--- src/rtl/muldiv_seq.sv ---
// Iterative RV32 M-extension unit: 32-step shift-add multiply / restoring divide,
// one request at a time, with an optional early-out for div-by-zero and signed overflow.
module muldiv_seq #(
  parameter int XLEN      = 32,
  parameter bit EARLY_OUT = 1'b1
) (
  input  logic            clk_i,
  input  logic            rst_i,
  input  logic            flush_i,
  input  logic            valid_i,
  input  logic [2:0]      op_i,
  input  logic [XLEN-1:0] src_a_i,
  input  logic [XLEN-1:0] src_b_i,
  output logic            ready_o,
  output logic            busy_o,
  output logic            done_o,
  output logic [XLEN-1:0] result_o
);

  // Handshake: a request is taken on a rising edge where ready_o && valid_i && !flush_i;
  // done_o pulses for one cycle with result_o valid and there is no back-pressure on it.

  typedef enum logic [1:0] {IDLE, CALC, FIXUP, DONE} state_e;

  state_e            state_q, state_d;
  logic [4:0]        count_q, count_d;
  logic [2*XLEN-1:0] acc_q, acc_d;
  logic [XLEN-1:0]   opb_q, opb_d;
  logic [2:0]        op_q, op_d;
  logic              neg_q, neg_d;
  logic              neg_rem_q, neg_rem_d;
  logic              div_zero_q, div_zero_d;
  logic [XLEN-1:0]   result_q, result_d;

  logic              accept;
  logic              a_signed, b_signed, sign_a, sign_b;
  logic [XLEN-1:0]   mag_a, mag_b;
  logic              b_zero, ovf, early;
  logic [XLEN-1:0]   early_res;
  logic [XLEN:0]     mul_sum;
  logic [2*XLEN-1:0] mul_next;
  logic [XLEN:0]     div_trial, div_diff;
  logic              div_ge;
  logic [2*XLEN-1:0] div_next;
  logic [2*XLEN-1:0] prod;
  logic [XLEN-1:0]   quo, rem, fix_res;

  assign accept = (state_q == IDLE) && valid_i && !flush_i;

  // Operand preparation from the live request inputs
  always_comb begin
    a_signed  = (op_i == 3'b001) || (op_i == 3'b010) || (op_i == 3'b100) || (op_i == 3'b110);
    b_signed  = (op_i == 3'b001) || (op_i == 3'b100) || (op_i == 3'b110);
    sign_a    = a_signed && src_a_i[XLEN-1];
    sign_b    = b_signed && src_b_i[XLEN-1];
    mag_a     = sign_a ? -src_a_i : src_a_i;
    mag_b     = sign_b ? -src_b_i : src_b_i;
    b_zero    = (src_b_i == '0);
    ovf       = op_i[2] && !op_i[0] && (src_a_i == {1'b1, {(XLEN-1){1'b0}}}) && (src_b_i == '1);
    early     = (EARLY_OUT != 1'b0) && op_i[2] && (b_zero || ovf);
    early_res = b_zero ? (op_i[1] ? src_a_i : '1)
                       : (op_i[1] ? '0 : {1'b1, {(XLEN-1){1'b0}}});
  end

  // One iteration step; acc holds {hi, lo} for multiply and {remainder, quotient} for divide
  always_comb begin
    mul_sum   = {1'b0, acc_q[2*XLEN-1:XLEN]} + {1'b0, (acc_q[0] ? opb_q : '0)};
    mul_next  = {mul_sum, acc_q[XLEN-1:1]};
    div_trial = acc_q[2*XLEN-1:XLEN-1];
    div_diff  = div_trial - {1'b0, opb_q};
    div_ge    = !div_diff[XLEN];
    div_next  = {(div_ge ? div_diff[XLEN-1:0] : div_trial[XLEN-1:0]), acc_q[XLEN-2:0], div_ge};
  end

  // Sign fix-up and result select; divide-by-zero quotient is all ones regardless of sign
  always_comb begin
    prod = neg_q ? -acc_q : acc_q;
    quo  = div_zero_q ? '1 : (neg_q ? -acc_q[XLEN-1:0] : acc_q[XLEN-1:0]);
    rem  = neg_rem_q ? -acc_q[2*XLEN-1:XLEN] : acc_q[2*XLEN-1:XLEN];
    case (op_q)
      3'b000:                 fix_res = prod[XLEN-1:0];
      3'b001, 3'b010, 3'b011: fix_res = prod[2*XLEN-1:XLEN];
      3'b100, 3'b101:         fix_res = quo;
      default:                fix_res = rem;
    endcase
  end

  always_comb begin
    count_d    = count_q;
    acc_d      = acc_q;
    opb_d      = opb_q;
    op_d       = op_q;
    neg_d      = neg_q;
    neg_rem_d  = neg_rem_q;
    div_zero_d = div_zero_q;
    result_d   = result_q;
    if (accept) begin
      op_d       = op_i;
      count_d    = 5'd0;
      neg_d      = sign_a ^ sign_b;
      neg_rem_d  = sign_a;
      div_zero_d = b_zero;
      if (op_i[2]) begin
        acc_d = {{XLEN{1'b0}}, mag_a};
        opb_d = mag_b;
      end else begin
        acc_d = {{XLEN{1'b0}}, mag_b};
        opb_d = mag_a;
      end
      if (early) result_d = early_res;
    end else if (state_q == CALC) begin
      acc_d   = op_q[2] ? div_next : mul_next;
      count_d = count_q + 5'd1;
    end else if (state_q == FIXUP && !flush_i) begin
      result_d = fix_res;
    end
  end

  always_comb begin
    state_d = state_q;
    case (state_q)
      IDLE:    if (accept) state_d = early ? DONE : CALC;
      CALC:    if (count_q == 5'd31) state_d = FIXUP;
      FIXUP:   state_d = DONE;
      default: state_d = IDLE;
    endcase
    if (flush_i && state_q != IDLE) state_d = IDLE;
  end

  always_comb begin
    ready_o  = (state_q == IDLE);
    busy_o   = (state_q != IDLE);
    done_o   = (state_q == DONE);
    result_o = result_q;
  end

  always_ff @(posedge clk_i) begin
    if (rst_i) begin
      state_q    <= IDLE;
      count_q    <= 5'd0;
      acc_q      <= '0;
      opb_q      <= '0;
      op_q       <= 3'b000;
      neg_q      <= 1'b0;
      neg_rem_q  <= 1'b0;
      div_zero_q <= 1'b0;
      result_q   <= '0;
    end else begin
      state_q    <= state_d;
      count_q    <= count_d;
      acc_q      <= acc_d;
      opb_q      <= opb_d;
      op_q       <= op_d;
      neg_q      <= neg_d;
      neg_rem_q  <= neg_rem_d;
      div_zero_q <= div_zero_d;
      result_q   <= result_d;
    end
  end

endmodule

--- config.mk ---
export PLATFORM = ihp-sg13g2
export DESIGN_NAME = muldiv_seq
export DESIGN_NICKNAME = d
export VERILOG_FILES = /design/src/rtl/muldiv_seq.sv
export SDC_FILE = /design/constraint.sdc
export NUM_CORES = 1
export LEC_CHECK = 0
export BUFFER_PORTS_ARGS = -buffer_cell sg13g2_buf_2
export CAP_MARGIN = 30
export CORE_UTILIZATION = 60
export CTS_BUF_LIST = sg13g2_buf_4 sg13g2_buf_8 sg13g2_buf_16
export CTS_CLUSTER_SIZE = 6
export DETAILED_ROUTE_END_ITERATION = 12
export PLACE_DENSITY = 0.81
export SLEW_MARGIN = 20
export SYNTH_ARGS = -nofsm -noshare
export SYNTH_HDL_FRONTEND = slang
export SYNTH_SLANG_ARGS = --single-unit
--- constraint.sdc ---
create_clock -name clk_i -period 4.6 [get_ports clk_i]
set_input_delay 0.92 -clock clk_i [delete_from_list [all_inputs] [get_ports clk_i]]
set_output_delay 0.92 -clock clk_i [all_outputs]
set_load 0.1 [all_outputs]
==> results.json, run 1 <==
{
  "die-area_um2": 65700,
  "num_vias": 18400,
  "worst_path_max_delay_cell": "nand4_1",
  "ys_seq_area_frac": 0.235,
  "ios": 106,
  "hold_viol": 0,
  "synthCells": 2538,
  "synth_ff_type": "dfrbpq_1",
  "cts_setup_buffers": 0,
  "grt_pass1_vias": 17000,
  "drtPass1Iterations": 5,
  "crit_chain": "buf_2, or4_1, nor4_2, nand4_1, nor4_2, nand2b_2, or4_1, or3_1, or3_1, nor2_2, nand3b_1, or3_1, a21o_1, nor2b_1, nand2b_1, buf_4, buf_1, nor2_1, a21oi_1, nor2_1",
  "failed_checks": "max-fanout violations",
  "pwr-share-clk": 0.379,
  "synth-seq-cells": 141,
  "finalCritPeriodShare": 0.866,
  "cts_hold_buf": 0,
  "drv_fanout": 1,
  "antenna_cells": 0,
  "cpMostUsedCell": "or3_1",
  "maxCapViolations": 0,
  "arrival_ns": 4.23,
  "whs_ns": 0.292,
  "pwr-share-seq": 0.433,
  "min_path_type": "reg -> reg",
  "layout-drive-gt1-share": 0.0668,
  "wl_um": 75500,
  "slew_viol_final": 0,
  "cts_inserted_buffers": 49,
  "cts_tree": "built",
  "synth_common_cells": "nand2_1, o21ai_1, buf_1",
  "die_h_um": 256,
  "fin_worst_skew_ns": 0.00709,
  "yosys_warnings": 1,
  "post-route-util": 0.657,
  "cp_max_fo": 8,
  "overflow": 0,
  "wirelength_metal2_um": 34000,
  "worstPathRequired_ns": 4.85,
  "nFillCells": 2590,
  "globalplace.congestion": 0.586,
  "crit_path_end_kind": "flip-flop",
  "status": "finished, violations left",
  "synth_top_area_share": 0.235,
  "fin_crit_ns": 3.98,
  "crit_type": "in -> reg",
  "synth_cell_types": 38,
  "postRouteAntennaNets": 0,
  "grt_pass1_wl_um": 116000,
  "yosysTopAreaCell": "dfrbpq_1",
  "wl_metal4_um": 7910,
  "p_sw_frac": 0.254,
  "cts_max_level": 5,
  "synthMostInstantiatedCell": "nand2_1",
  "cts_max_path_buffers": 3,
  "rsz0062_at_grt": "false",
  "track_usage": 0.149,
  "max_freq_mhz": 251,
  "critPathTopFamily": "simple AND/OR/NAND/NOR gates",
  "drc": 0,
  "power_mw": 4.06,
  "io_buffer_count": 105,
  "drtIter0Drc": 1712,
  "slew_headroom": 0.750,
  "viasPerCell": 6.70,
  "syn_to_final_growth_pct": 8.23,
  "syn_avg_cell_area_um2": 11.6,
  "intPower_mw": 3.03,
  "cts_sinks": 141,
  "power_leakage_nw": 1180,
  "switchingPower_mw": 1.03,
  "p_comb_frac": 0.187,
  "tapCellCount": 0,
  "dp_hpwl_um": 61400,
  "tns_ns": 0,
  "clock_latency_ns": 0.37,
  "rows": 58,
  "slowest_delay_ns": 0.31,
  "start_util": 0.607,
  "start_kind": "input pin",
  "antenna_found_initial": 0,
  "syn-cell-area_um2": 29400,
  "die_w_um": 256,
  "nets": 2801,
  "cts-root-buf": "buf_8",
  "post_cts_resized": 0,
  "synth.area.top_cells": "dfrbpq_1, nand2_1, xnor2_1",
  "core_area_um2": 48400,
  "cp_num_buf_inv": 3,
  "grt_max_degree": 17,
  "clk_pin_slew_ns": 0.03,
  "post_drt_wl_per_cell_um": 27.5,
  "setup_violations": 0,
  "wl_metal3_um": 33400,
  "worst_pin_slew_ns": 0.628,
  "powerDensity_nw_per_um2": 128,
  "setup_slack_ns": 0.616,
  "maxUsedRoutingLayer": "Metal5",
  "ir_drop_mv": 6.59,
  "dp_slack_ns": 0.393
}
[per-stage QoR]
stage                     instance area, um^2  instances
after floorplan                         30400       2678
final                                   31800       2741
after global placement                  30200       2679
after global routing                    31800       2741
after CTS                               31800       2741
after detailed placement                30200       2679
[power by group through the flow]
stage / sequential [mW] / clock, mW / combinational [mW]
5_1_grt: 1.76 / 1.60 / 0.831
2_1_floorplan: 1.75 / 0 / 0.579
3_3_place_gp: 1.77 / 0 / 0.716
6_report: 1.76 / 1.54 / 0.761
4_1_cts: 1.76 / 1.54 / 0.740
3_5_place_dp: 1.77 / 0 / 0.734
[metal layers]
metal	up-vias	global-route usage
Metal1	8794	-
Metal2	8379	0.363
Metal3	1159	0.234
Metal4	28	0.0135
Metal5	-	0
[worst register-to-register path, stage by stage (launching register included)]
cell and delay (ns):
dfrbpq_1 0.26, buf_1 0.23, xnor2_1 0.14, and4_1 0.20, nand4_1 0.15, a21o_1 0.17, a22oi_1 0.19, nor4_1 0.12
nor3_1 0.26, a221oi_1 0.24, nor4_1 0.25, nor4_2 0.12, a221oi_1 0.15, a21oi_1 0.07, xor2_1 0.15, buf_1 0.28
buf_1 0.20, nor2_1 0.07, xnor2_1 0.10, nand2_1 0.08, a21oi_1 0.09
[final timing paths]
check | depth (start not counted) | endpoint | from | slack, ns
worst max-delay path | 20 | result_o[21] | src_b_i[0] | 0.62
worst min-delay path | 2 | opb_q[11] | opb_q[11] | 0.29
worst max register to register | 20 | acc_q[43] | acc_q[41] | 0.98
worst min register to register | 2 | opb_q[11] | opb_q[11] | 0.29
[cells in the final DEF, fill, tap and decap left out, drive strengths merged, types with 40 or more instances in the layout]
master | Yosys | final
buf | 346 | 396
nand2 | 383 | 383
o21ai | 295 | 295
nor2 | 262 | 262
a21oi | 240 | 240
xnor2 | 189 | 189
dfrbpq | 141 | 141
tiehi | 1 | 141
inv | 77 | 90
a22oi | 79 | 79
xor2 | 60 | 60
nand3 | 58 | 58
nor3 | 53 | 53
nand2b | 48 | 48
and2 | 42 | 42
a221oi | 41 | 41
nor2b | 40 | 40
[cells by family (layout without fill, tap and decap cells)]
group,after synthesis,count (layout),synth area share
AOI/OAI and AO/OA,689,689,0.230
xor gates and xnor gates,249,249,0.123
buffers and inverters,423,486,0.113
DFF,141,141,0.235
muxes,11,11,0.00679
other,1,141,0.000247
and+or+nand+nor,1024,1024,0.292
[sequential cells by signal, summed over array words and instances (netlist names), 2 cells and up]
name / cells
op_q: 3
count_q: 5
state_q: 2
result_o: 32
acc_q: 64
opb_q: 32
[area by class of cell]
class / count / area [um^2] / share of cell area
clock buffers: 49 / 1500 / 0.0473
repair buffers: 347 / 2720 / 0.0855
tie cells: 141 / 1020 / 0.0322
multi-input cells: 1973 / 19200 / 0.602
flip-flops and latches: 141 / 6910 / 0.217
clock inverters: 13 / 70.8 / 0.00222
inverters: 77 / 423 / 0.0133
Note: power is estimated with default switching activity, not from simulation.
==> inputs of run 2 (changes only) <==
Settings changed: CELL_PAD_IN_SITES_DETAIL_PLACEMENT set to 0, CELL_PAD_IN_SITES_GLOBAL_PLACEMENT set to 1, CORE_UTILIZATION 60 to 41, PLACE_DENSITY 0.81 to 0.74.
==> run 2 against run 1 <==
The flow still finishes with violations (max-fanout violations); clock skew is 0.0014 ns higher; die area is 39% higher; combinational power barely moved; sequential power hardly changed; power rose by 0.13%; worst hold slack improved by 0.00080 ns; first-iteration DRC count decreased by 26%; global-route usage fell by 3.7 points; critical path depth shrank 1; non-clock buffer count increased by 1; final cell count about the same; core utilization is 21 points lower.
==> results.json, run 2 (synthesis gave the netlist of run 1 again) <==
{
  "crit_chain": "buf_2, or4_1, nor4_2, nand4_1, nor4_2, nand2b_2, or4_1, or3_1, or3_1, nor2_2, nand3b_1, or3_1, a21o_1, nor2b_1, nand2b_1, buf_1, nor2_2, nand3_1, a21oi_1",
  "overflow": 0,
  "powerDensity_nw_per_um2": 128,
  "mostFrequentLayoutCell": "nand2_1",
  "cpMostUsedCell": "or3_1",
  "rsz0062_at_grt": "false",
  "die_h_um": 303,
  "ir_drop_mv": 3.30,
  "fin_crit_ns": 3.92,
  "max_freq_mhz": 255,
  "grt.metal4_usage": 0.00471,
  "postRouteAntennaNets": 0,
  "slew_viol_final": 0,
  "postPlaceCellArea_um2": 30200,
  "p_sw_frac": 0.255,
  "intPower_mw": 3.03,
  "track_usage": 0.112,
  "cts_hold_buf": 0,
  "start_util": 0.415,
  "slew_headroom": 0.711,
  "cts_max_path_buffers": 3,
  "cts_inserted_buffers": 49,
  "whs_ns": 0.292,
  "die-area_um2": 91700,
  "hold_viol": 0,
  "viasPerCell": 6.38,
  "syn_to_final_growth_pct": 8.22,
  "rows": 70,
  "cts_sinks": 141,
  "fin_worst_skew_ns": 0.00853,
  "cp_max_fo": 8,
  "drv_fanout": 1,
  "setup_violations": 0,
  "seqCellArea_um2": 6910,
  "cts-root-buf": "buf_8",
  "post_drt_wl_per_cell_um": 29.2,
  "status": "finished, violations left",
  "drtPass1Iterations": 5,
  "antenna_found_initial": 0,
  "top_register": "acc_q",
  "antenna_cells": 0,
  "cts_setup_buffers": 0,
  "critPathTopFamily": "simple AND/OR/NAND/NOR gates",
  "slowest_delay_ns": 0.31,
  "post-route-cell-area_um2": 31800,
  "multiInputGateArea_um2": 19200,
  "io_buffer_count": 105,
  "worstPathRequired_ns": 4.85,
  "cts_max_level": 5,
  "grt_max_degree": 17,
  "pwr-share-clk": 0.381,
  "num_vias": 17500,
  "cts_tree": "built",
  "grt_pass1_wl_um": 120000,
  "mostFrequentLayoutCells": "nand2_1, o21ai_1, nor2_1, buf_1, a21oi_1",
  "failed_checks": "max-fanout violations",
  "worst_pin_slew_ns": 0.724,
  "power_mw": 4.07,
  "metal2_usage": 0.257,
  "tapCellCount": 0,
  "wl_um": 80000,
  "largest_reg_flops": 64,
  "clk_pin_slew_ns": 0.03,
  "post_cts_resized": 0,
  "start_kind": "input pin",
  "arrival_ns": 4.17,
  "post-route-util": 0.450,
  "nFillCells": 4592,
  "ios": 106,
  "clock_latency_ns": 0.38,
  "worst_path_max_delay_cell": "nand4_1",
  "drc": 0,
  "power_leakage_nw": 2530,
  "metal3_usage": 0.192,
  "switchingPower_mw": 1.04,
  "maxCapViolations": 0,
  "min_path_type": "reg -> reg",
  "globalplace.congestion": 0.553,
  "layout-drive-gt1-share": 0.0660,
  "nets": 2802,
  "crit_type": "in -> reg",
  "die_w_um": 303,
  "crit_path_end_kind": "flip-flop",
  "finalCritPeriodShare": 0.853,
  "cp_num_buf_inv": 2,
  "drtIter0Drc": 1272,
  "grt_pass1_vias": 17100,
  "top_usage_layer": "Metal2",
  "dp_hpwl_um": 66000,
  "tns_ns": 0,
  "p_comb_frac": 0.187,
  "core_area_um2": 70700,
  "pwr-share-seq": 0.433
}
-- run 2: path summary, 6_finish.rpt --
path	cells past startpoint	slack [ns]	end	startpoint
max	19	0.68	result_o[15]	src_b_i[0]
min	2	0.29	opb_q[13]	opb_q[13]
max reg2reg	18	0.84	acc_q[38]	acc_q[36]
min reg2reg	2	0.29	opb_q[13]	opb_q[13]
-- run 2: layout make-up --
cell class | count | share of cell area
sequential | 141 | 0.217
multi-input combinational | 1973 | 0.602
clock inverter | 13 | 0.00222
tie | 141 | 0.0322
inverter | 77 | 0.0133
clock buffer | 49 | 0.0473
timing repair buffer | 348 | 0.0854
-- run 2: metal layers --
layer	part of all wire	wire length (um)
Metal2	0.46	37100
Metal3	0.48	38000
Metal4	0.058	4610
Metal5	0.0030	240
-- run 2: per-stage QoR --
step / cells / setup slack [ns]
6_report: 2742 / 0.676
5_1_grt: 2742 / 0.504
4_1_cts: 2742 / 0.769
3_5_place_dp: 2680 / 0.351
3_3_place_gp: 2680 / 0.509
2_1_floorplan: 2678 / 0.889
-- run 2: power groups by stage --
| stage | clock (mW) | combinational, mW | sequential (mW) |
|---|---|---|---|
| 2_1_floorplan | 0 | 0.579 | 1.75 |
| 6_report | 1.55 | 0.759 | 1.76 |
| 5_1_grt | 1.61 | 0.839 | 1.76 |
| 4_1_cts | 1.55 | 0.749 | 1.76 |
| 3_5_place_dp | 0 | 0.745 | 1.77 |
| 3_3_place_gp | 0 | 0.739 | 1.77 |
-- run 2: worst reg2reg max path: stages (launching register included) --
cell,delay [ns]
dfrbpq_1,0.28
inv_2,0.13
a221oi_1,0.12
or4_1,0.27
a21oi_1,0.17
a22oi_1,0.18
nor4_1,0.24
nor3_1,0.14
a221oi_1,0.31
nor4_1,0.14
nor4_2,0.25
a221oi_1,0.13
a21oi_1,0.11
xor2_1,0.49
buf_1,0.33
buf_1,0.14
nor2_1,0.05
xnor2_1,0.09
o21ai_1,0.08
==> inputs of run 3 (changes only) <==
Settings changed: PLACE_DENSITY 0.74 to 0.77.
Clock period 4.6 ns to 3.6 ns, I/O delays scaled along.
==> run 3 against run 2 <==
The run still ends with max-fanout violations unresolved; global-route usage fell by 0.061 points; flip-flop and latch count unchanged; worst hold slack gained 0.019 ns; critical endpoint is now result_o[31]; clock-buffer cell count unchanged; critical path type is now reg -> reg; die area stayed put; non-clock buffer count increased by 32; power rose by 28%; sequential share of layout area down 0.19 points; critical path depth decreased by 2; first-iteration DRC count down 5.4%; design area rose by 0.88%; clock skew rose by 0.0044 ns.
==> results.json, run 3 (synthesis gave the netlist of run 1 again) <==
{
  "cp_max_fo": 6,
  "globalplace.congestion": 0.553,
  "start_kind": "flip-flop",
  "clk_pin_slew_ns": 0.03,
  "start_util": 0.415,
  "num_vias": 17600,
  "worst_path_max_delay_cell": "a221oi_1",
  "nets": 2834,
  "die_h_um": 303,
  "dp_hpwl_um": 65700,
  "worst_pin_slew_ns": 0.659,
  "p_sw_frac": 0.251,
  "cts_hold_buf": 0,
  "cts_setup_buffers": 0,
  "slew_headroom": 0.737,
  "grt_pass1_vias": 17300,
  "wl_um": 79100,
  "cts_max_level": 5,
  "cts_sinks": 141,
  "worstPathRequired_ns": 3.86,
  "pwr-share-clk": 0.377,
  "failed_checks": "max-fanout violations",
  "track_usage": 0.111,
  "crit_chain": "nor3_2, nand3_1, nand2b_1, or4_1, or4_1, nand2b_1, nand3b_1, nand2b_1, or3_1, nand2b_1, nor2_1, nor3_1, a21o_1, a221oi_1, nor3_2, a21oi_1, nor2_1",
  "setup_violations": 0,
  "critPathTopFamily": "simple AND/OR/NAND/NOR gates",
  "drc": 0,
  "pwr-share-seq": 0.434,
  "slew_viol_final": 0,
  "cts_tree": "built",
  "postPlaceCellArea_um2": 30500,
  "io_buffer_count": 105,
  "cp_num_buf_inv": 0,
  "largest_reg_flops": 64,
  "arrival_ns": 3.67,
  "slowest_delay_ns": 0.34,
  "fin_worst_skew_ns": 0.0129,
  "status": "finished, violations left",
  "min_path_type": "reg -> reg",
  "grt_pass1_wl_um": 120000,
  "drtPass1Iterations": 5,
  "finalCritPeriodShare": 0.946,
  "grt.metal4_usage": 0.00554,
  "ios": 106,
  "post-route-cell-area_um2": 32100,
  "core_area_um2": 70700,
  "drv_fanout": 1,
  "drtIter0Drc": 1203,
  "rows": 70,
  "hold_viol": 0,
  "top_usage_layer": "Metal2",
  "setup_slack_ns": 0.193,
  "powerDensity_nw_per_um2": 162,
  "tapCellCount": 0,
  "antenna_found_initial": 0,
  "post-route-util": 0.454,
  "p_comb_frac": 0.189,
  "intPower_mw": 3.88,
  "cts_max_path_buffers": 3,
  "crit_type": "reg -> reg",
  "post_cts_resized": 0,
  "metal3_usage": 0.188,
  "ir_drop_mv": 5.02,
  "power_leakage_nw": 2520,
  "postRouteAntennaNets": 0,
  "overflow": 0,
  "switchingPower_mw": 1.30,
  "cpMostUsedCell": "nand2b_1",
  "viasPerCell": 6.35,
  "grt_max_degree": 17,
  "max_freq_mhz": 294,
  "clock_latency_ns": 0.38,
  "rsz0062_at_grt": "false",
  "metal2_usage": 0.259,
  "die-area_um2": 91700,
  "mostFrequentLayoutCell": "nand2_1",
  "cts-root-buf": "buf_8",
  "antenna_cells": 0,
  "post_drt_wl_per_cell_um": 28.5,
  "mostFrequentLayoutCells": "nand2_1, o21ai_1, buf_1, nor2_1, a21oi_1",
  "syn_to_final_growth_pct": 9.18,
  "die_w_um": 303,
  "cts_inserted_buffers": 49,
  "crit_path_end_kind": "flip-flop",
  "dp_slack_ns": -0.0311,
  "maxCapViolations": 0,
  "layout-drive-gt1-share": 0.0692,
  "top_register": "acc_q",
  "fin_crit_ns": 3.41
}
==> run 3: tightest hold or removal path: stages, from the launching register on <==
cell	delay, ns
dfrbpq_1	0.19
nand2_1	0.04
a21oi_1	0.05
==> run 3: cell type report <==
| type | count | area (um^2) |
|---|---|---|
| tie cells | 141 | 1020 |
| fillers | 4556 | 38700 |
| multi-input cells | 1973 | 19200 |
| repair buffers | 380 | 3000 |
| flip-flops and latches | 141 | 6910 |
| clock buffers | 49 | 1500 |
| inverters | 77 | 423 |
| clock inverters | 13 | 70.8 |
==> run 3: power groups by stage <==
stage	clock, mW	combinational [mW]	sequential (mW)
after floorplan	0	0.739	2.23
after CTS	1.96	0.966	2.25
after global routing	2.05	1.08	2.26
after global placement	0	0.950	2.27
after detailed placement	0	0.961	2.27
final	1.96	0.982	2.25
==> run 3: final timing paths <==
kind | startpoint | end | slack, ns | cells past startpoint
worst max-delay path | acc_q[32] | result_o[31] | 0.19 | 17
worst min-delay path | opb_q[15] | opb_q[15] | 0.31 | 2
worst max register to register | acc_q[32] | result_o[31] | 0.19 | 17
worst min register to register | opb_q[15] | opb_q[15] | 0.31 | 2
==> run 3: per-layer routing <==
layer	wire (um)	up-vias
Metal1	-	8869
Metal2	37300	8154
Metal3	37100	584
Metal4	4650	8
Metal5	78	-
==> run 3: per-stage QoR <==
stage	std cells	TNS (ns)	hold WS, ns	power (mW)
CTS	2773	0	0.307	5.18
finish	2774	0	0.311	5.19
floorplan	2678	0	0.288	2.97
global route	2774	0	0.313	5.38
global placement	2711	0	0.295	3.22
detailed placement	2711	-0.0446	0.298	3.23
